`src/rtl/sb_rx_deframer_if.sv`:
```
// Receive-side payload bus of the sideband deframer.
// master: the deframer driving bytes, markers and error pulses.
// slave:  the sideband transaction handler consuming them.
interface sb_rx_deframer_if;
   logic [7:0] rx_data;
   logic       rx_valid;
   logic       rx_sop;
   logic       rx_eop;
   logic       rx_err;
   logic [1:0] rx_err_code;

   modport master (
      output rx_data, rx_valid, rx_sop, rx_eop, rx_err, rx_err_code
   );

   modport slave (
      input rx_data, rx_valid, rx_sop, rx_eop, rx_err, rx_err_code
   );
endinterface

```
`src/rtl/sb_rx_deframer.sv`:
```
// Sideband receive deframer.
// Samples the serial sideband line one bit per sb_clk cycle and recovers
// 10-bit symbols (start, 8 data bits LSB-first, stop). It strips the
// DLE/STX ... DLE/ETX framing and the DLE stuffing, and delivers payload bytes
// with start/end-of-packet markers. Payload bytes lag by one symbol through a
// one-byte holding register so that the last byte can carry rx_eop.
// Optional feature: define SB_RX_CRC_EN to check a trailing CRC-16
// (poly 8005, init FFFF, MSB-first, low byte sent first) at end of packet.
module sb_rx_deframer #(
   parameter int         MAX_LEN = 64,
   parameter logic [7:0] DLE     = 8'hFE,
   parameter logic [7:0] STX     = 8'h05,
   parameter logic [7:0] ETX     = 8'h40
) (
   input  logic sb_clk,
   input  logic rst,
   input  logic sbrx,
   sb_rx_deframer_if.master bus
);

   localparam int CW = $clog2(MAX_LEN + 2);

   localparam logic [1:0] ERR_STOP  = 2'd0;
   localparam logic [1:0] ERR_PROTO = 2'd1;
   localparam logic [1:0] ERR_OVF   = 2'd2;
`ifdef SB_RX_CRC_EN
   localparam logic [1:0] ERR_CRC   = 2'd3;
`endif

   typedef enum logic [1:0] {S_IDLE, S_DATA, S_STOP} sym_state_t;
   typedef enum logic [1:0] {D_HUNT, D_HDLE, D_INPKT, D_PDLE} df_state_t;

   // ---------------- symbol recovery ----------------
   sym_state_t sym_state_reg, sym_state_next;
   logic [2:0] bit_cnt_reg, bit_cnt_next;
   logic       shift_reg [8];
   logic [7:0] sym_byte;
   logic       sym_good;
   logic       sym_bad;

   // Symbol state register and data-bit counter.
   always_ff @(posedge sb_clk) begin
      if (!rst) begin
         sym_state_reg <= S_IDLE;
         bit_cnt_reg   <= 3'd0;
      end else begin
         sym_state_reg <= sym_state_next;
         bit_cnt_reg   <= bit_cnt_next;
      end
   end

   // Symbol next state; the stop bit sample flags the symbol good or bad.
   always_comb begin
      sym_state_next = sym_state_reg;
      bit_cnt_next   = bit_cnt_reg;
      sym_good       = 1'b0;
      sym_bad        = 1'b0;
      case (sym_state_reg)
         S_IDLE: begin
            if (!sbrx) begin
               sym_state_next = S_DATA;
               bit_cnt_next   = 3'd0;
            end
         end
         S_DATA: begin
            bit_cnt_next = bit_cnt_reg + 3'd1;
            if (bit_cnt_reg == 3'd7) begin
               sym_state_next = S_STOP;
            end
         end
         S_STOP: begin
            sym_state_next = S_IDLE;
            if (sbrx) begin
               sym_good = 1'b1;
            end else begin
               sym_bad = 1'b1;
            end
         end
         default: sym_state_next = S_IDLE;
      endcase
   end

   genvar gi;
   generate
      for (gi = 0; gi < 8; gi++) begin : g_bit
         // Data bit gi of the symbol is captured on its own sample cycle.
         always_ff @(posedge sb_clk) begin
            if (!rst) begin
               shift_reg[gi] <= 1'b0;
            end else if (sym_state_reg == S_DATA && bit_cnt_reg == 3'(gi)) begin
               shift_reg[gi] <= sbrx;
            end
         end
         assign sym_byte[gi] = shift_reg[gi];
      end
   endgenerate

   // ---------------- deframer ----------------
   df_state_t  df_state_reg, df_state_next;
   logic [CW-1:0] count_reg, count_next;
   logic [7:0] hold_data_reg, hold_data_next;
   logic       hold_full_reg, hold_full_next;
   logic       hold_first_reg, hold_first_next;

   logic [7:0] data_reg, data_next;
   logic       valid_reg, valid_next;
   logic       sop_reg, sop_next;
   logic       eop_reg, eop_next;
   logic       err_reg, err_next;
   logic [1:0] code_reg, code_next;

   logic       is_data;
   logic       do_end;
   logic [7:0] data_byte;

`ifdef SB_RX_CRC_EN
   // CRC over every payload byte except the final two, which are the CRC.
   logic [15:0] crc_reg, crc_next;
   logic [7:0]  prev_data_reg, prev_data_next;

   function automatic logic [15:0] crc_step(input logic [15:0] crc, input logic [7:0] b);
      logic [15:0] c;
      c = crc ^ {b, 8'h00};
      for (int i = 0; i < 8; i++) begin
         c = c[15] ? ((c << 1) ^ 16'h8005) : (c << 1);
      end
      return c;
   endfunction
`endif

   // Deframer state, holding register and registered outputs.
   always_ff @(posedge sb_clk) begin
      if (!rst) begin
         df_state_reg   <= D_HUNT;
         count_reg      <= '0;
         hold_data_reg  <= 8'h00;
         hold_full_reg  <= 1'b0;
         hold_first_reg <= 1'b0;
         data_reg       <= 8'h00;
         valid_reg      <= 1'b0;
         sop_reg        <= 1'b0;
         eop_reg        <= 1'b0;
         err_reg        <= 1'b0;
         code_reg       <= 2'd0;
`ifdef SB_RX_CRC_EN
         crc_reg        <= 16'hFFFF;
         prev_data_reg  <= 8'h00;
`endif
      end else begin
         df_state_reg   <= df_state_next;
         count_reg      <= count_next;
         hold_data_reg  <= hold_data_next;
         hold_full_reg  <= hold_full_next;
         hold_first_reg <= hold_first_next;
         data_reg       <= data_next;
         valid_reg      <= valid_next;
         sop_reg        <= sop_next;
         eop_reg        <= eop_next;
         err_reg        <= err_next;
         code_reg       <= code_next;
`ifdef SB_RX_CRC_EN
         crc_reg        <= crc_next;
         prev_data_reg  <= prev_data_next;
`endif
      end
   end

   // Deframer next state, unstuffing, byte emission and error reporting.
   always_comb begin
      df_state_next   = df_state_reg;
      count_next      = count_reg;
      hold_data_next  = hold_data_reg;
      hold_full_next  = hold_full_reg;
      hold_first_next = hold_first_reg;
      data_next       = 8'h00;
      valid_next      = 1'b0;
      sop_next        = 1'b0;
      eop_next        = 1'b0;
      err_next        = 1'b0;
      code_next       = 2'd0;
      is_data         = 1'b0;
      do_end          = 1'b0;
      data_byte       = sym_byte;
`ifdef SB_RX_CRC_EN
      crc_next        = crc_reg;
      prev_data_next  = prev_data_reg;
`endif

      if (sym_bad) begin
         // A broken symbol only matters once a packet is open.
         case (df_state_reg)
            D_INPKT, D_PDLE: begin
               err_next       = 1'b1;
               code_next      = ERR_STOP;
               df_state_next  = D_HUNT;
               hold_full_next = 1'b0;
            end
            D_HDLE:  df_state_next = D_HUNT;
            default: ;
         endcase
      end else if (sym_good) begin
         case (df_state_reg)
            D_HUNT: begin
               if (sym_byte == DLE) df_state_next = D_HDLE;
            end
            D_HDLE: begin
               if (sym_byte == STX) begin
                  df_state_next  = D_INPKT;
                  count_next     = '0;
                  hold_full_next = 1'b0;
`ifdef SB_RX_CRC_EN
                  crc_next       = 16'hFFFF;
`endif
               end else if (sym_byte != DLE) begin
                  df_state_next = D_HUNT;
               end
            end
            D_INPKT: begin
               if (sym_byte == DLE) begin
                  df_state_next = D_PDLE;
               end else begin
                  is_data = 1'b1;
               end
            end
            D_PDLE: begin
               if (sym_byte == DLE) begin
                  is_data   = 1'b1;
                  data_byte = DLE;
               end else if (sym_byte == ETX) begin
                  do_end = 1'b1;
               end else if (sym_byte == STX) begin
                  // Restart: the unfinished packet is abandoned.
                  err_next       = 1'b1;
                  code_next      = ERR_PROTO;
                  df_state_next  = D_INPKT;
                  count_next     = '0;
                  hold_full_next = 1'b0;
`ifdef SB_RX_CRC_EN
                  crc_next       = 16'hFFFF;
`endif
               end else begin
                  err_next       = 1'b1;
                  code_next      = ERR_PROTO;
                  df_state_next  = D_HUNT;
                  hold_full_next = 1'b0;
               end
            end
            default: df_state_next = D_HUNT;
         endcase
      end

      if (is_data) begin
         if (count_reg == CW'(MAX_LEN)) begin
            // One byte too many: drop the packet, held byte included.
            err_next       = 1'b1;
            code_next      = ERR_OVF;
            df_state_next  = D_HUNT;
            hold_full_next = 1'b0;
         end else begin
            count_next    = count_reg + CW'(1);
            df_state_next = D_INPKT;
            if (hold_full_reg) begin
               valid_next = 1'b1;
               data_next  = hold_data_reg;
               sop_next   = hold_first_reg;
`ifdef SB_RX_CRC_EN
               // Byte two behind the newest is now known not to be CRC.
               if (count_reg >= CW'(2)) crc_next = crc_step(crc_reg, prev_data_reg);
               prev_data_next = hold_data_reg;
`endif
            end
            hold_data_next  = data_byte;
            hold_first_next = !hold_full_reg;
            hold_full_next  = 1'b1;
         end
      end

      if (do_end) begin
         df_state_next  = D_HUNT;
         hold_full_next = 1'b0;
         if (hold_full_reg) begin
            valid_next = 1'b1;
            data_next  = hold_data_reg;
            sop_next   = hold_first_reg;
            eop_next   = 1'b1;
`ifdef SB_RX_CRC_EN
            // Held byte is the CRC high byte, prev_data the low byte.
            if (count_reg < CW'(3) || crc_reg != {hold_data_reg, prev_data_reg}) begin
               err_next  = 1'b1;
               code_next = ERR_CRC;
            end
`endif
         end else begin
            err_next  = 1'b1;
            code_next = ERR_PROTO;
         end
      end
   end

   assign bus.rx_data     = data_reg;
   assign bus.rx_valid    = valid_reg;
   assign bus.rx_sop      = sop_reg;
   assign bus.rx_eop      = eop_reg;
   assign bus.rx_err      = err_reg;
   assign bus.rx_err_code = code_reg;

endmodule

```
`src/flat_wrapper.sv`:
```
// flat-port wrapper written by rule: the top's interface ports become plain ports
module sb_rx_deframer_flat 
#(
   parameter int         MAX_LEN = 64,
   parameter logic [7:0] DLE     = 8'hFE,
   parameter logic [7:0] STX     = 8'h05,
   parameter logic [7:0] ETX     = 8'h40
)
  (sb_clk, rst, sbrx, bus_rx_data, bus_rx_valid, bus_rx_sop, bus_rx_eop, bus_rx_err, bus_rx_err_code);
  sb_rx_deframer_if bus_i ();
  input  logic sb_clk;
  input  logic rst;
  input  logic sbrx;
  output wire logic [$bits(bus_i.rx_data)-1:0] bus_rx_data;
  output wire logic [$bits(bus_i.rx_valid)-1:0] bus_rx_valid;
  output wire logic [$bits(bus_i.rx_sop)-1:0] bus_rx_sop;
  output wire logic [$bits(bus_i.rx_eop)-1:0] bus_rx_eop;
  output wire logic [$bits(bus_i.rx_err)-1:0] bus_rx_err;
  output wire logic [$bits(bus_i.rx_err_code)-1:0] bus_rx_err_code;
  assign bus_rx_data = bus_i.rx_data;
  assign bus_rx_valid = bus_i.rx_valid;
  assign bus_rx_sop = bus_i.rx_sop;
  assign bus_rx_eop = bus_i.rx_eop;
  assign bus_rx_err = bus_i.rx_err;
  assign bus_rx_err_code = bus_i.rx_err_code;
  sb_rx_deframer #(.MAX_LEN(MAX_LEN), .DLE(DLE), .STX(STX), .ETX(ETX)) u_core (.sb_clk(sb_clk), .rst(rst), .sbrx(sbrx), .bus(bus_i));
endmodule
```
`config.mk`:
```
export PLATFORM = ihp-sg13g2
export DESIGN_NAME = sb_rx_deframer_flat
export DESIGN_NICKNAME = d
export VERILOG_FILES = /design/src/rtl/sb_rx_deframer_if.sv /design/src/rtl/sb_rx_deframer.sv /design/src/flat_wrapper.sv
export SDC_FILE = /design/constraint.sdc
export NUM_CORES = 1
export LEC_CHECK = 0
export BUFFER_PORTS_ARGS = -buffer_cell sg13g2_buf_2
export CAP_MARGIN = 20
export CELL_PAD_IN_SITES_DETAIL_PLACEMENT = 1
export CELL_PAD_IN_SITES_GLOBAL_PLACEMENT = 2
export CORE_UTILIZATION = 38
export CTS_BUF_LIST = sg13g2_buf_4 sg13g2_buf_8
export DETAILED_ROUTE_END_ITERATION = 7
export GPL_ROUTABILITY_DRIVEN = 0
export GPL_TIMING_DRIVEN = 0
export MAX_ROUTING_LAYER = Metal4
export PLACE_DENSITY_LB_ADDON = 0.1
export SYNTH_ARGS = -nofsm -noshare
export SYNTH_HDL_FRONTEND = slang
export SYNTH_SLANG_ARGS = --single-unit
```
`constraint.sdc`:
```
create_clock -name sb_clk -period 1.3 [get_ports sb_clk]
set_input_delay 0.065 -clock sb_clk [delete_from_list [all_inputs] [get_ports sb_clk]]
set_output_delay 0.065 -clock sb_clk [all_outputs]
set_load 0.01 [all_outputs]
```
`ihp-sg13g2_excerpts/config.mk`:
```
# Some lines of ihp-sg13g2/config.mk
# A value set with ?= is a default, which the design's own settings replace.
export DONT_USE_CELLS += \
sg13g2_lgcp_1 \
sg13g2_sighold \
sg13g2_slgcp_1 \
sg13g2_dfrbp_2
export MIN_ROUTING_LAYER    ?= Metal2
export MAX_ROUTING_LAYER    ?= Metal5
```
`ihp-sg13g2_excerpts/tech.lef`:
```
# Some lines of ihp-sg13g2/lef/sg13g2_tech.lef
LAYER Metal1
  TYPE ROUTING ;
  DIRECTION HORIZONTAL ;
  PITCH 0.42 ;
  WIDTH 0.16 ;
END Metal1
LAYER Metal2
  TYPE ROUTING ;
  DIRECTION VERTICAL ;
  PITCH 0.48 ;
  WIDTH 0.20 ;
END Metal2
LAYER Metal3
  TYPE ROUTING ;
  DIRECTION HORIZONTAL ;
  PITCH 0.42 ;
  WIDTH 0.20 ;
END Metal3
LAYER Metal4
  TYPE ROUTING ;
  DIRECTION VERTICAL ;
  PITCH 0.48 ;
  WIDTH 0.20 ;
END Metal4
LAYER Metal5
  TYPE ROUTING ;
  DIRECTION HORIZONTAL ;
  PITCH 0.42 ;
  WIDTH 0.20 ;
END Metal5
# Some lines of ihp-sg13g2/lef/sg13g2_stdcell.lef
SITE CoreSite
  CLASS CORE ;
  SIZE 0.48 BY 3.78 ;
END CoreSite
```
`ihp-sg13g2_excerpts/setRC.tcl`:
```
# Some lines of ihp-sg13g2/setRC.tcl
# kohm/um and pF/um, for estimates until the routed wires are extracted.
set_layer_rc -layer Metal2 -resistance 2.53519E-03 -capacitance 1.69121E-04
set_layer_rc -layer Metal3 -resistance 1.54329E-03 -capacitance 1.82832E-04
set_layer_rc -layer Metal4 -resistance 6.31424E-04 -capacitance 1.66454E-04
set_layer_rc -layer Metal5 -resistance 6.84051E-04 -capacitance 8.57431E-05
set_wire_rc -signal -resistance 2.07259E-03 -capacitance 1.73072E-04
set_wire_rc -clock -resistance 2.48603E-03 -capacitance 1.44812E-04
```
`ihp-sg13g2_excerpts/cells.lib`:
```
/* Excerpt of the cell library that the flow read, with its values unchanged. It holds, for a
   selection of cell families, the type with the most instances after synthesis of run 1. It also
   covers part of the worst setup path after synthesis of run 1. Delay tables are given for some
   arcs of that path. Everything else is left out. */
/* ihp-sg13g2/lib/sg13g2_stdcell_typ_1p20V_25C.lib */
library (sg13g2_stdcell_typ_1p20V_25C) {
  delay_model : table_lookup;
  capacitive_load_unit (1,pf);
  leakage_power_unit : "1pW";
  time_unit : "1ns";
  voltage_unit : "1V";
  input_threshold_pct_fall : 50;
  input_threshold_pct_rise : 50;
  nom_temperature : 25;
  nom_voltage : 1.2;
  output_threshold_pct_fall : 50;
  output_threshold_pct_rise : 50;
  slew_lower_threshold_pct_fall : 20;
  slew_lower_threshold_pct_rise : 20;
  slew_upper_threshold_pct_fall : 80;
  slew_upper_threshold_pct_rise : 80;
  operating_conditions (sg13g2_stdcell_typ_1p20V_25C) {
    process : 1;
    temperature : 25;
    voltage : 1.2;
  }
  lu_table_template (TIMING_DELAY_7x7ds1) {
    variable_1 : input_net_transition;
    variable_2 : total_output_net_capacitance;
  }
  cell (sg13g2_a21oi_1) {
    area : 9.072;
    cell_leakage_power : 114.477;
    pin (Y) {
      direction : "output";
      function : "!((A1*A2)+B1)";
    }
    pin (A1) {
      direction : "input";
      capacitance : 0.00301392;
    }
    pin (A2) {
      direction : "input";
      capacitance : 0.00304949;
    }
    pin (B1) {
      direction : "input";
      capacitance : 0.00287829;
    }
  }
  cell (sg13g2_buf_8) {
    area : 23.5872;
    pin (X) {
      direction : "output";
      function : "A";
      timing () {
        related_pin : "A";
        timing_sense : positive_unate;
        timing_type : combinational;
        cell_fall (TIMING_DELAY_7x7ds1) {
          index_1 ("0.0186, 0.0966, 0.174, 0.3294, 0.6408, 1.263, 2.5074");
          index_2 ("0.001, 0.1872, 0.312, 0.5184, 0.864, 1.44, 2.4");
          values ( \
            "0.0630408, 0.128584, 0.164302, 0.222447, 0.319423, 0.480942, 0.749679", \
            "0.100198, 0.166951, 0.202729, 0.260967, 0.357986, 0.519298, 0.787991", \
            "0.124937, 0.193854, 0.229647, 0.287936, 0.384826, 0.546217, 0.814808", \
            "0.160674, 0.234479, 0.270332, 0.328381, 0.425315, 0.58644, 0.855168", \
            "0.209615, 0.292884, 0.329405, 0.386781, 0.483137, 0.643491, 0.912004", \
            "0.270826, 0.368124, 0.405768, 0.465241, 0.5607, 0.720198, 0.98756", \
            "0.347584, 0.465706, 0.509064, 0.569767, 0.666411, 0.82741, 1.09411" \
          );
        }
      }
    }
    pin (A) {
      direction : "input";
      capacitance : 0.00856578;
    }
  }
  cell (sg13g2_dfrbpq_1) {
    area : 48.9888;
    cell_leakage_power : 510.516;
    pin (Q) {
      direction : "output";
      function : "IQ";
    }
    pin (CLK) {
      direction : "input";
      capacitance : 0.00276968;
    }
    pin (D) {
      direction : "input";
      capacitance : 0.00141962;
    }
    pin (RESET_B) {
      direction : "input";
      capacitance : 0.00508666;
    }
    ff (IQ,IQN) {
      clear : "RESET_B'";
      clocked_on : "CLK";
      next_state : "D";
    }
  }
  cell (sg13g2_inv_1) {
    area : 5.4432;
    cell_leakage_power : 63.0032;
    pin (Y) {
      direction : "output";
      function : "!(A)";
    }
    pin (A) {
      direction : "input";
      capacitance : 0.00286745;
    }
  }
  cell (sg13g2_nand3_1) {
    area : 9.072;
    cell_leakage_power : 87.1848;
    pin (Y) {
      direction : "output";
      function : "!(A*B*C)";
    }
    pin (A) {
      direction : "input";
      capacitance : 0.00287977;
    }
    pin (B) {
      direction : "input";
      capacitance : 0.00300949;
    }
    pin (C) {
      direction : "input";
      capacitance : 0.00297917;
    }
  }
  cell (sg13g2_nand4_1) {
    area : 10.8864;
    pin (Y) {
      direction : "output";
      function : "!(A*B*C*D)";
      timing () {
        related_pin : "D";
        timing_sense : negative_unate;
        timing_type : combinational;
        cell_fall (TIMING_DELAY_7x7ds1) {
          index_1 ("0.0186, 0.0966, 0.174, 0.3294, 0.6408, 1.263, 2.5074");
          index_2 ("0.001, 0.0234, 0.039, 0.0648, 0.108, 0.18, 0.3");
          values ( \
            "0.0829563, 0.26089, 0.383439, 0.585524, 0.924268, 1.4886, 2.429", \
            "0.108794, 0.289985, 0.412895, 0.615797, 0.954387, 1.51909, 2.45905", \
            "0.1265, 0.313436, 0.436884, 0.639755, 0.978807, 1.54337, 2.48389", \
            "0.15249, 0.354015, 0.480567, 0.684932, 1.02435, 1.58912, 2.53059", \
            "0.187634, 0.422377, 0.557601, 0.77073, 1.11463, 1.68012, 2.62139", \
            "0.228723, 0.531543, 0.685669, 0.918641, 1.28188, 1.86062, 2.80524", \
            "0.284925, 0.693449, 0.885356, 1.15815, 1.56272, 2.18255, 3.1595" \
          );
        }
      }
    }
    pin (A) {
      direction : "input";
      capacitance : 0.00287103;
    }
    pin (B) {
      direction : "input";
      capacitance : 0.00301034;
    }
    pin (C) {
      direction : "input";
      capacitance : 0.00302907;
    }
    pin (D) {
      direction : "input";
      capacitance : 0.00299934;
    }
  }
}
```
* Word-level counts from Yosys, hierarchy flattened
Memory sizes are Yosys's and may differ from the RTL's.
Index checks and enable logic that the tools add are counted.
** Storage, ports and cells
- Input bits :: 3
- Memory bits (read-only) :: 0
- Memories :: 1
- Latch bits :: 0
- Bits in writable memories :: 8
- Register bits after elaboration :: 38
** Cells by class
- Bitwise gates (word level) :: 10
- Reductions and logical operators :: 24
- $mul :: 0
- Shift operators :: 0
- Equality and inequality tests :: 27
- Magnitude comparators :: 0
- Div/mod/pow operators :: 0
- Add/subtract/negate cells :: 2
- Multiplexer cells :: 120
** Memory list
- u_core.shift_reg :: words 8, width 1, rd ports 8, clocked after memory_dff 0, wr ports 8, line sb_rx_deframer.sv:36 : logic shift_reg [8];
** Operators by type and width (count)
- two-way mux 1 bit :: 75
- two-way mux 8 bit :: 9
- two-way mux 7 bit :: 7
- two-way mux 2 bit :: 22
- one-hot mux 7 bit (2 select lines) :: 1
- == test 3 bit, second input constant :: 4
- inequality test 4 x 1 -> 1 bit, second input constant :: 3
- == test 8 x 3 -> 1 bit, second input constant :: 1
- == test 8 x 7 -> 1 bit, second input constant :: 1
- == test 8 bit, second input constant :: 1
- logical AND 1 bit :: 8
- inequality test 4 x 2 -> 1 bit, second input constant :: 2
- inequality test 8 bit, second input constant :: 1
- bitwise OR 1 bit :: 8
- one-hot mux 2 bit (4 select lines) :: 1
- AND reduction 2 bit :: 4
- adder 7 x 1 -> 7 bit, second input constant :: 1
- == test 7 bit, second input constant :: 1
- AND reduction 7 bit :: 1
- == test 2 bit, second input constant :: 3
- == test 3 x 2 -> 1 bit, second input constant :: 2
- inequality test 3 bit, second input constant :: 2
- one-hot mux 3 bit (2 select lines) :: 1
- AND reduction 6 bit :: 1
- other kinds (17) :: 23

* Logic depth before layout (Yosys ltp)
Gate-level depths: netlist of run 1.
An unclocked memory read counts as a cell.
- Depth after elaboration :: 11
- Mapped depth :: 7
- Mapped depth without buffers :: 5

* Worst setup path before layout of run 1
OpenSTA, ideal clock, no wires.
- Kind :: reg-to-reg
- Start point :: memory u_core.shift_reg[7][0] (netlist: u_core.shift_reg[1][3])
- End point :: register u_core.data_reg[0] (netlist: u_core.bus.rx_data[0])
- Cell stages (with the launch flop) :: 8
- Arrival time :: 1.158 ns
- Setup slack :: 0.013 ns
- Period minus slack after synthesis :: 1.287 ns
- Buffers on the path :: 2
- Data required time :: 1.171 ns
- Path through :: dfrbpq_1 -> nand4_1 -> nor3_2 -> mux2_2 -> buf_8 -> a22oi_1 -> buf_4 -> nor3_2
** RTL lines
- start, declared :: line sb_rx_deframer.sv:36
- end signal, assigned :: line sb_rx_deframer.sv:155 : data_reg <= data_next;
- end, declared :: line sb_rx_deframer.sv:105 : logic [7:0] data_reg, data_next;

* Use of the excerpt's cells after synthesis of run 1
** Instances and area
- dfrbpq_1 :: count 46, area 2253.5 µm²
- a21oi_1 :: count 24, area 217.7 µm²
- inv_1 :: count 21, area 114.3 µm²
- nand3_1 :: count 19, area 172.4 µm²
- nand4_1 :: count 6, area 65.3 µm²
- buf_8 :: count 2, area 47.2 µm²
- other types (24) :: count 143, area 1554.6 µm²
- total :: count 261, area 4425.0 µm²

* Slew, load and delay along the worst setup path after synthesis of run 1
OpenSTA, ideal clock, no wires.
** Launch
- Kind :: reg-to-reg
- Launch clock arrival :: 0.0000 ns
** Arcs
- dfrbpq_1 :: timing arc CLK->Q, edges rise->rise, input slew 0.0000 ns, fanout 5, load 0.0145 pF, arc delay 0.1865 ns, arrival at the output 0.1865 ns
- nand4_1 :: timing arc D->Y, edges rise->fall, input slew 0.0688 ns, fanout 3, load 0.0109 pF, arc delay 0.1789 ns, arrival at the output 0.3654 ns
- nor3_2 :: timing arc A->Y, edges fall->rise, input slew 0.1578 ns, fanout 6, load 0.0241 pF, arc delay 0.2139 ns, arrival at the output 0.5793 ns
- mux2_2 :: timing arc S->X, edges rise->fall, input slew 0.1905 ns, fanout 1, load 0.0084 pF, arc delay 0.2306 ns, arrival at the output 0.8099 ns
- buf_8 :: timing arc A->X, edges fall->fall, input slew 0.0450 ns, fanout 9, load 0.0321 pF, arc delay 0.0866 ns, arrival at the output 0.8966 ns
- a22oi_1 :: timing arc B2->Y, edges fall->rise, input slew 0.0284 ns, fanout 1, load 0.0039 pF, arc delay 0.0694 ns, arrival at the output 0.9659 ns
- buf_4 :: timing arc A->X, edges rise->rise, input slew 0.0878 ns, fanout 10, load 0.0574 pF, arc delay 0.1546 ns, arrival at the output 1.1205 ns
- nor3_2 :: timing arc C->Y, edges rise->fall, input slew 0.0742 ns, fanout 1, load 0.0014 pF, arc delay 0.0379 ns, arrival at the output 1.1584 ns
** At the end point
- Arrival time :: 1.1584 ns
- Data required time :: 1.1713 ns
- Setup slack :: 0.0129 ns

==> results of run 1 <==
==> how the worst min path moves through the flow <==
| stage | end | slack [ps] | cells after the start | start |
|---|---|---|---|---|
| 2_1_floorplan | u_core.bus.rx_err_code[0] | 160 | 2 | rst |
| 3_3_place_gp | u_core.bus.rx_data[3] | 270 | 2 | u_core.hold_data_reg[3] |
| 3_5_place_dp | u_core.bus.rx_data[3] | 280 | 2 | u_core.hold_data_reg[3] |
| 4_1_cts | u_core.bus.rx_err_code[0] | 60 | 3 | rst |
| 5_1_grt | u_core.bus.rx_data[4] | 60 | 3 | rst |
| 6_report | u_core.bus.rx_data[4] | 70 | 3 | rst |
==> metrics by stage <==
step | instance area, um2 | TNS, ps | power [uW] | hold WS [ps]
floorplan | 4750 | 0 | 1990 | 164
global placement | 4900 | -4600 | 2010 | 275
detailed placement | 5020 | -12270 | 2020 | 278
CTS | 5480 | -26.4 | 2610 | 56.6
global route | 5720 | -1320 | 2680 | 57.1
finish | 5720 | -48.7 | 2590 | 69.8
==> cell families after synthesis <==
family	synth area share (%)
compound gates	11.7
buf+inv	6.11
flops	50.9
mux	4.55
other cells	0.164
simple gates	26.5
==> layer usage <==
metal,vias to the layer above,track usage (%),part of all wire [%]
Metal1,1186,-,-
Metal2,1077,17.8,55
Metal3,30,10.5,43
Metal4,0,0,1.5
Metal5,-,-,0
==> worst register-to-register path: cells and delay by family (launching register included) <==
kind	cells	stage delay [ps]
multiplexers	2	380
buffers and inverters	2	220
flip-flops	1	190
AND/OR/NAND/NOR	3	410
==> cell usage in the layout, fill, tap and decap left out, types with 2 or more instances in the layout <==
cell	Yosys	final
a21oi_1	24	23
o21ai_1	19	19
nand4_1	6	6
nor3_1	11	6
nor2_2	1	2
nor4_1	4	3
and2_1	6	6
mux2_2	1	3
buf_4	2	13
and3_1	4	4
tiehi	1	46
a22oi_1	8	8
or3_1	5	5
buf_8	2	6
nand2_1	15	12
nand2b_1	5	5
buf_16	0	2
nor2b_1	2	2
nor2_1	10	9
buf_2	0	24
nand3b_1	6	6
buf_1	11	54
dfrbpq_2	0	8
nor3_2	12	17
nand3_1	19	19
dfrbpq_1	46	38
inv_1	21	23
mux2_1	10	8
a221oi_1	2	2
nand2_2	0	3
or4_1	4	4
==> power groups by stage <==
| stage | clock [uW] | combinational, uW | sequential [uW] |
|---|---|---|---|
| 2_1_floorplan | 0 | 46.8 | 1950 |
| 3_3_place_gp | 0 | 64.5 | 1950 |
| 3_5_place_dp | 0 | 74.4 | 1950 |
| 4_1_cts | 610 | 80.4 | 1920 |
| 5_1_grt | 670 | 95.8 | 1920 |
| 6_report | 582 | 84.5 | 1920 |
==> repair_timing <==
action | 4_1_cts | 5_1_grt
setup buffers | 21 | 24
gates resized for setup | 39 | 13
pin swaps | 10 | 29
hold buffers | 0 | 0
setup endpoints to repair | 32 | 33
==> cell type report <==
class,instances,area [um2],share of cell area [%]
Buffer,14,142,2.47
Clock buffer,9,131,2.28
Clock inverter,2,10.9,0.190
Inverter,21,114,2.00
Multi-Input combinational cell,178,1970,34.4
Sequential cell,46,2270,39.6
Tie cell,46,334,5.83
Timing Repair Buffer,76,758,13.2
==> out/qor.yml, run 1 <==
drt_drc_violations_left: 0
violations: "negative setup slack"
critical_path.n_buffers_inverters: 2
synth.top_cells.by_count: "46 x dfrbpq_1, 24 x a21oi_1, 21 x inv_1"
signed_area_change_from_the_synthesized_netlist_to_the_final_layout_pct: 29.4
clock_tree.root_cell: "buf_4"
clock_power_share_pct: 22.5
die_height_um: 143
delay_of_the_slowest_critical_path_stage_ps: 210
worst_setup_path_end_kind: "register"
finalCriticalPeriod_ps: 1330
critical-path-slowest-cell: "mux2_2"
skew_ps: 12.1
critical_path.startpoint_type: "register"
grtUsageTotal_pct: 9.52
placed_cells_incl_taps: 339
critPathKind: "reg2reg"
worst_slew_pin_slew_ps: 233
synth-main-ff-cell: "dfrbpq_1"
netSwitchingFraction_pct: 14.9
final.setup.worst_slack_ps: -25.2
well_tap_count: 0
synth.yosys.seq_area_share_pct: 50.9
gr-total-overflow: 0
rsz_0062_raised_after_global_routing: "yes"
max_clock_freq_mhz: 755
place.port_buffers: 16
worst_slew_margin_rel_pct: 90.7
syn-mean-instance-area_um2: 17.0
drt_iter0_markers: 112
vias: 2293
worst_hold_class: "in2reg"
synth_area_um2: 4430
sequentialPowerShare_pct: 74.3
setup_viol: 4
postRouteWirelength_um: 9760
ios: 17
fanout_violations: 0
nets: 395
core-area_um2: 11400
utilization_pct: 50.3
power_internal_uw: 2200
leakagePower_uw: 0.345
required_ps: 1420
netSwitchingPower_uw: 386
crit_path_max_fanout: 4
placement_rows: 28
fp.dieArea_um2: 20400
cts_tree: "built"
ir_drop_v: 0.00332
dr.pass1.iters: 4
run_status: "finished, violations left"
die_width_um: 143
cts_max_path_buffers: 2
clock_tree.htree_level_count: 3
crit-reg2reg-capture: "u_core.count_reg[6]"
logic_gate_share_of_total_power_pct: 3.3
place_ws_ps: -637
timing.reg2reg.setup_slack_ps: -30
first_global_vias: 2401
critical_path.reg2reg.startpoint: "u_core.shift_reg[1][3]"
slew_viol_final: 0
yosys_warnings: 1
finish.cell_count_without_fillers: 392
timing.max_cap.violations: 0
clkLatencyLatePin_ps: 240
yosys.cell_types.count: 30
path_cells: "nand4_1, nor3_2, buf_2, buf_2, mux2_2, nor3_2, mux2_1"
critical-path-top-delay-family: "simple AND/OR/NAND/NOR gates"
r2r.worst_path.cells: 7
wl_per_cell_um: 24.9
netlist.top_cell.by_area: "dfrbpq_1"
detailedPlacementHpwl_um: 6790
drive_gt1_share_pct: 20.7
postSynthCellCount: 261
routed_wire_length_on_metal3_um: 4210
clkSinkCount: 46
power_density_nw_per_um2: 452
yosys_register_bits: 46
antennaDiodeCount: 0
finalHoldViolCount: 0
cts-buffers-inserted: 9
timing.final.crit_share_pct: 102
netlist_top_cells_area: "dfrbpq_1 51%, a21oi_1 4.9%, nor3_2 4.4%"
initial_core_util_pct: 38.9
most_frequently_used_cell_type_in_the_post_synthesis_netlist: "dfrbpq_1"
metal4RoutedLength_um: 144
fill_cells: 784
grt_pass1_wl_um: 15400
clkSlewWorstSetupHoldPaths_ps: 50
worst-path-stages: 7
cp-startpoint: "u_core.shift_reg[1][3]"
synth_top_area_share_pct: 50.9
via_per_inst: 5.85
routedLengthmetal2_um: 5410
grt_antenna_before_repair: 0
grt_max_degree: 9
final_antenna_net_count: 0
signal_arrival_time_at_the_worst_endpoint_ps: 1440
crit_end: "u_core.count_reg[6]"
(Power assumes the default switching activity.)
==> run 2: changes to the inputs <==
--- a/config.mk
+++ b/config.mk
@@ -16,6 +16,7 @@
 export GPL_TIMING_DRIVEN = 0
 export MAX_ROUTING_LAYER = Metal4
 export PLACE_DENSITY_LB_ADDON = 0.1
+export RECOVER_POWER = 100
 export SYNTH_ARGS = -nofsm -noshare
 export SYNTH_HDL_FRONTEND = slang
 export SYNTH_SLANG_ARGS = --single-unit
==> run 2 against run 1 <==
  * The flow still finishes with violations (negative setup slack)
  * Worst setup slack about the same
  * Combinational power shrank 1%
  * Total power decreased by 0.12%
  * Die area is the same
  * Non-clock buffer count stayed put
  * Via count hardly changed
  * Sequential cell count unchanged
  * Register-to-register slack hardly changed
  * Hold slack barely moved
  * Clock-buffer cell count is the same
  * Cell count stayed put
  * Sequential power is essentially flat
  * Critical path type unchanged
==> out/qor.yml, run 2 (synthesis gave the netlist of run 1 again) <==
run_status: "finished, violations left"
violations: "negative setup slack"
antennaDiodeCount: 0
cts_max_path_buffers: 2
critical-path-top-delay-family: "simple AND/OR/NAND/NOR gates"
worst_hold_class: "in2reg"
fanout_violations: 0
timing.final.crit_share_pct: 102
worst-path-stages: 7
final_common_cell: "buf_1"
metal4RoutedLength_um: 355
clkLatencyLatePin_ps: 240
setup_viol: 5
path_cells: "nand4_1, nor3_2, buf_2, buf_2, mux2_2, nor3_2, mux2_1"
skew_ps: 13.6
clkSlewWorstSetupHoldPaths_ps: 50
critical_path.startpoint_type: "register"
core-area_um2: 11400
routedLengthmetal2_um: 5180
final.setup.tns_ps: -60.2
r2r.worst_path.cells: 7
rsz_0062_raised_after_global_routing: "yes"
dr.pass1.iters: 4
well_tap_count: 0
postRouteWirelength_um: 9720
finalHoldViolCount: 0
worst_slew_margin_rel_pct: 90.7
signed_area_change_from_the_synthesized_netlist_to_the_final_layout_pct: 28.5
drt_drc_violations_left: 0
power_density_nw_per_um2: 455
grt_max_degree: 9
layout_common_cells: "69 x buf_1, 46 x tiehi, 39 x dfrbpq_1"
cts_tree: "built"
grtUsageTotal_pct: 9.52
utilization_pct: 50.0
place_ws_ps: -637
vias: 2292
hold_depth: 3
final.setup.worst_slack_ps: -25.5
critical_path.n_buffers_inverters: 2
die_width_um: 143
holdBufCountCts: 0
leakagePower_uw: 0.344
placement_rows: 28
delay_of_the_slowest_critical_path_stage_ps: 210
worst_setup_path_end_kind: "register"
detailedPlacementHpwl_um: 6790
critPathKind: "reg2reg"
ir_drop_v: 0.00482
clkSinkCount: 46
first_global_vias: 2401
clock_tree.htree_level_count: 3
signal_arrival_time_at_the_worst_endpoint_ps: 1440
crit_path_max_fanout: 4
cts-buffers-inserted: 9
place.port_buffers: 16
grt_antenna_before_repair: 0
gr-total-overflow: 0
fill_cells: 789
required_ps: 1420
wl_per_cell_um: 24.8
final_antenna_net_count: 0
placed_cells_incl_taps: 339
drt_iter0_markers: 122
drive_gt1_share_pct: 16.3
via_per_inst: 5.85
die_height_um: 143
routed_wire_length_on_metal3_um: 4180
grt_pass1_wl_um: 15400
max_clock_freq_mhz: 754
finish.cell_count_without_fillers: 392
timing.max_cap.violations: 0
ios: 17
nets: 395
slew_viol_final: 0
fp.dieArea_um2: 20400
critical-path-slowest-cell: "mux2_2"
finalCriticalPeriod_ps: 1330
timing.reg2reg.setup_slack_ps: -30
worst_slew_pin_slew_ps: 233
clock_tree.root_cell: "buf_4"
initial_core_util_pct: 38.9
run 2: through the flow:
step / power, uW / hold WS [ps] / cell area (um2)
after floorplan: 1990 / 164 / 4750
after global placement: 2010 / 275 / 4900
after detailed placement: 2020 / 278 / 5020
after CTS: 2610 / 56.6 / 5480
after global routing: 2680 / 56.5 / 5680
final: 2590 / 69.6 / 5680
run 2: worst register-to-register path, stage delays in order (launching register included):
cell and delay [ps]:
dfrbpq_2 200, nand4_1 150, nor3_2 150, buf_2 120
buf_2 100, mux2_2 210, nor3_2 110, mux2_1 170
run 2: cell type report:
class                           instances  area, um2  share of cell area (%)
Sequential cell                        46       2270                    39.9
Multi-Input combinational cell        178       1960                    34.5
Timing Repair Buffer                   76        726                    12.8
Tie cell                               46        334                    5.87
Buffer                                 14        142                    2.49
Clock buffer                            9        131                    2.30
Inverter                               21        114                    2.01
Clock inverter                          2       10.9                   0.192
run 2: timing repair:
| item | 4_1_cts | 5_1_grt |
|---|---|---|
| hold endpoints to repair | 0 | 0 |
| resized for setup | 39 | 13 |
| pin swaps | 10 | 29 |
| setup endpoints to repair | 32 | 33 |
| gates cloned | 0 | 0 |
| setup buffers | 21 | 24 |
run 2: final timing paths:
path,to,from
max reg2reg,u_core.count_reg[6],u_core.shift_reg[1][3]
max,u_core.count_reg[6],u_core.shift_reg[1][3]
min reg2reg,u_core.bus.rx_data[1],u_core.hold_data_reg[1]
min,u_core.bus.rx_data[4],rst
run 2: report_power, final:
part | internal, uW | switching [uW]
clock | 259 | 321
combinational | 25.4 | 58.0
sequential | 1920 | 4.38
run 2: metal layers:
| layer | GRT usage (%) | vias up | share of wire [%] |
|---|---|---|---|
| Metal1 | - | 1185 | - |
| Metal2 | 17.8 | 1060 | 53 |
| Metal3 | 10.5 | 47 | 43 |
| Metal4 | 0 | 0 | 3.7 |
| Metal5 | - | - | 0 |
==> run 3: changes to the inputs <==
--- a/config.mk
+++ b/config.mk
@@ -5,13 +5,13 @@
 export SDC_FILE = /design/constraint.sdc
 export NUM_CORES = 1
 export LEC_CHECK = 0
-export BUFFER_PORTS_ARGS = -buffer_cell sg13g2_buf_2
 export CAP_MARGIN = 20
 export CELL_PAD_IN_SITES_DETAIL_PLACEMENT = 1
 export CELL_PAD_IN_SITES_GLOBAL_PLACEMENT = 2
-export CORE_UTILIZATION = 38
+export CORE_UTILIZATION = 39
 export CTS_BUF_LIST = sg13g2_buf_4 sg13g2_buf_8
 export DETAILED_ROUTE_END_ITERATION = 7
+export DONT_BUFFER_PORTS = 1
 export GPL_ROUTABILITY_DRIVEN = 0
 export GPL_TIMING_DRIVEN = 0
 export MAX_ROUTING_LAYER = Metal4
==> run 3 against run 2 <==
  * The run still ends with negative setup slack unresolved
  * Clock power fell by 1%
  * Fmax shrank 2.7%
  * Global-route usage hardly changed
  * Critical endpoint is now u_core.count_reg[5]
==> out/qor.yml, run 3 (synthesis gave the netlist of run 1 again) <==
clkSlewWorstSetupHoldPaths_ps: 50
critPathKind: "reg2reg"
min-delay-start: "rst"
final.setup.worst_slack_ps: -62.6
die_height_um: 142
critical_path.reg2reg.startpoint: "u_core.shift_reg[1][3]"
crit_path_max_fanout: 4
grt_util_metal4_pct: 0
clock_tree.htree_level_count: 3
ios: 17
wl_per_cell_um: 26.1
ff_latch_area_um2: 2270
hold_depth: 3
power_density_nw_per_um2: 452
worst_hold_class: "in2reg"
fanout_violations: 0
gr-total-overflow: 0
r2r.worst_path.cells: 9
worst_setup_path_end_kind: "register"
nets: 376
globalRoutemetal2Util_pct: 18.1
finalCriticalPeriod_ps: 1360
drt_iter0_markers: 141
clock_tree.root_cell: "buf_4"
leakagePower_uw: 0.313
rsz_0062_raised_after_global_routing: "yes"
layout_common_cells: "49 x buf_1, 46 x tiehi, 38 x dfrbpq_1"
multiInputGateArea_um2: 1970
worst_slew_margin_rel_pct: 89.7
worst_slew_pin_slew_ps: 258
critical-path-slowest-cell: "dfrbpq_2"
core-area_um2: 10800
delay_of_the_slowest_critical_path_stage_ps: 200
timing.max_cap.violations: 0
dr.pass1.iters: 6
ir_drop_v: 0.00426
final_common_cell: "buf_1"
drt_drc_violations_left: 0
whs_endpoint: "u_core.hold_full_reg"
skew_ps: 7.84
clkLatencyLatePin_ps: 240
fill_cells: 728
first_global_vias: 2314
timing.reg2reg.setup_slack_ps: -60
signal_arrival_time_at_the_worst_endpoint_ps: 1480
critical-path-top-delay-family: "buffers and inverters"
required_ps: 1410
grt_antenna_before_repair: 0
die_width_um: 142
place.port_buffers: 0
critical_path.n_buffers_inverters: 4
finalHoldViolCount: 0
antennaDiodeCount: 0
grt_pass1_wl_um: 15000
crit_top_cell: "buf_2"
postRouteWirelength_um: 9750
crit-reg2reg-capture: "u_core.count_reg[5]"
run_status: "finished, violations left"
setup_viol: 23
detailedPlacementHpwl_um: 6700
signed_area_change_from_the_synthesized_netlist_to_the_final_layout_pct: 29.0
initial_core_util_pct: 40.9
grt_max_degree: 9
max_clock_freq_mhz: 734
drive_gt1_share_pct: 18.0
cts-buffers-inserted: 9
fp.dieArea_um2: 20000
cts_max_path_buffers: 2
finish.instance_area_um2: 5710
vias: 2167
via_per_inst: 5.81
final_antenna_net_count: 0
final.setup.tns_ps: -435
cts_tree: "built"
clkSinkCount: 46
well_tap_count: 0
grt_busiest_layer: "Metal2"
utilization_pct: 52.7
metal3_routing_resource_usage_after_global_routing_pct: 10.3
critical_path.startpoint_type: "register"
placement_rows: 27
slew_viol_final: 0
grtUsageTotal_pct: 9.55
place_ws_ps: -681
placed_area_um2: 4880
timing.final.crit_share_pct: 105
path_cells: "nand4_1, buf_2, nor3_2, buf_2, buf_1, mux2_2, buf_4, or3_1, a21oi_2"
violations: "negative setup slack"
-- run 3: final cells by class --
type / instances / share of cell area [%]
Sequential cell: 46 / 39.7
Buffer: 14 / 2.89
Timing Repair Buffer: 57 / 12.6
Tie cell: 46 / 5.85
Clock buffer: 9 / 2.29
Inverter: 21 / 2.00
Multi-Input combinational cell: 178 / 34.5
Clock inverter: 2 / 0.191
-- run 3: how the worst max path moves through the flow --
stage	start	to	slack, ps	cells past startpoint
global route	u_core.shift_reg[1][3]	u_core.count_reg[5]	-120	9
floorplan	u_core.shift_reg[1][3]	u_core.bus.rx_data[0]	10	7
finish	u_core.shift_reg[1][3]	u_core.count_reg[5]	-60	9
detailed placement	u_core.shift_reg[1][1]	u_core.bus.rx_data[3]	-680	9
global placement	u_core.sym_state_reg[0]	u_core.count_reg[2]	-210	5
CTS	u_core.shift_reg[1][3]	u_core.hold_data_reg[1]	-30	9
-- run 3: routing by layer --
layer   routed length (um)  vias up  share of wire [%]
Metal3                4090       43                 42
Metal2                5380      975                 55
Metal4                 280        0                2.9
Metal5                   0        -                  0
Metal1                   -     1149                  -
-- run 3: worst reg2reg max path, stage delays in order, from the launching register on --
cell and delay [ps]:
dfrbpq_2 200, nand4_1 110, buf_2 110, nor3_2 120, buf_2 130, buf_1 100, mux2_2 200, buf_4 90
or3_1 140, a21oi_2 60
-- run 3: power breakdown --
group | internal, uW | switching, uW
clock network | 259 | 314
logic | 26.1 | 56.2
registers | 1920 | 4.29
-- run 3: through the flow --
step	instances	total power, uW	hold WS (ps)
floorplan	306	1990	164
global placement	306	2010	183
detailed placement	323	2020	186
CTS	360	2600	15.6
global route	373	2660	15.9
finish	373	2580	28.1
-- run 3: timing repair --
| action | in CTS | in global routing |
|---|---|---|
| pin swaps | 18 | 21 |
| hold buffers | 1 | 0 |
| gates resized for setup | 38 | 24 |
| setup endpoints to repair | 32 | 30 |
| setup buffers | 26 | 15 |
| hold endpoints to repair | 2 | 0 |
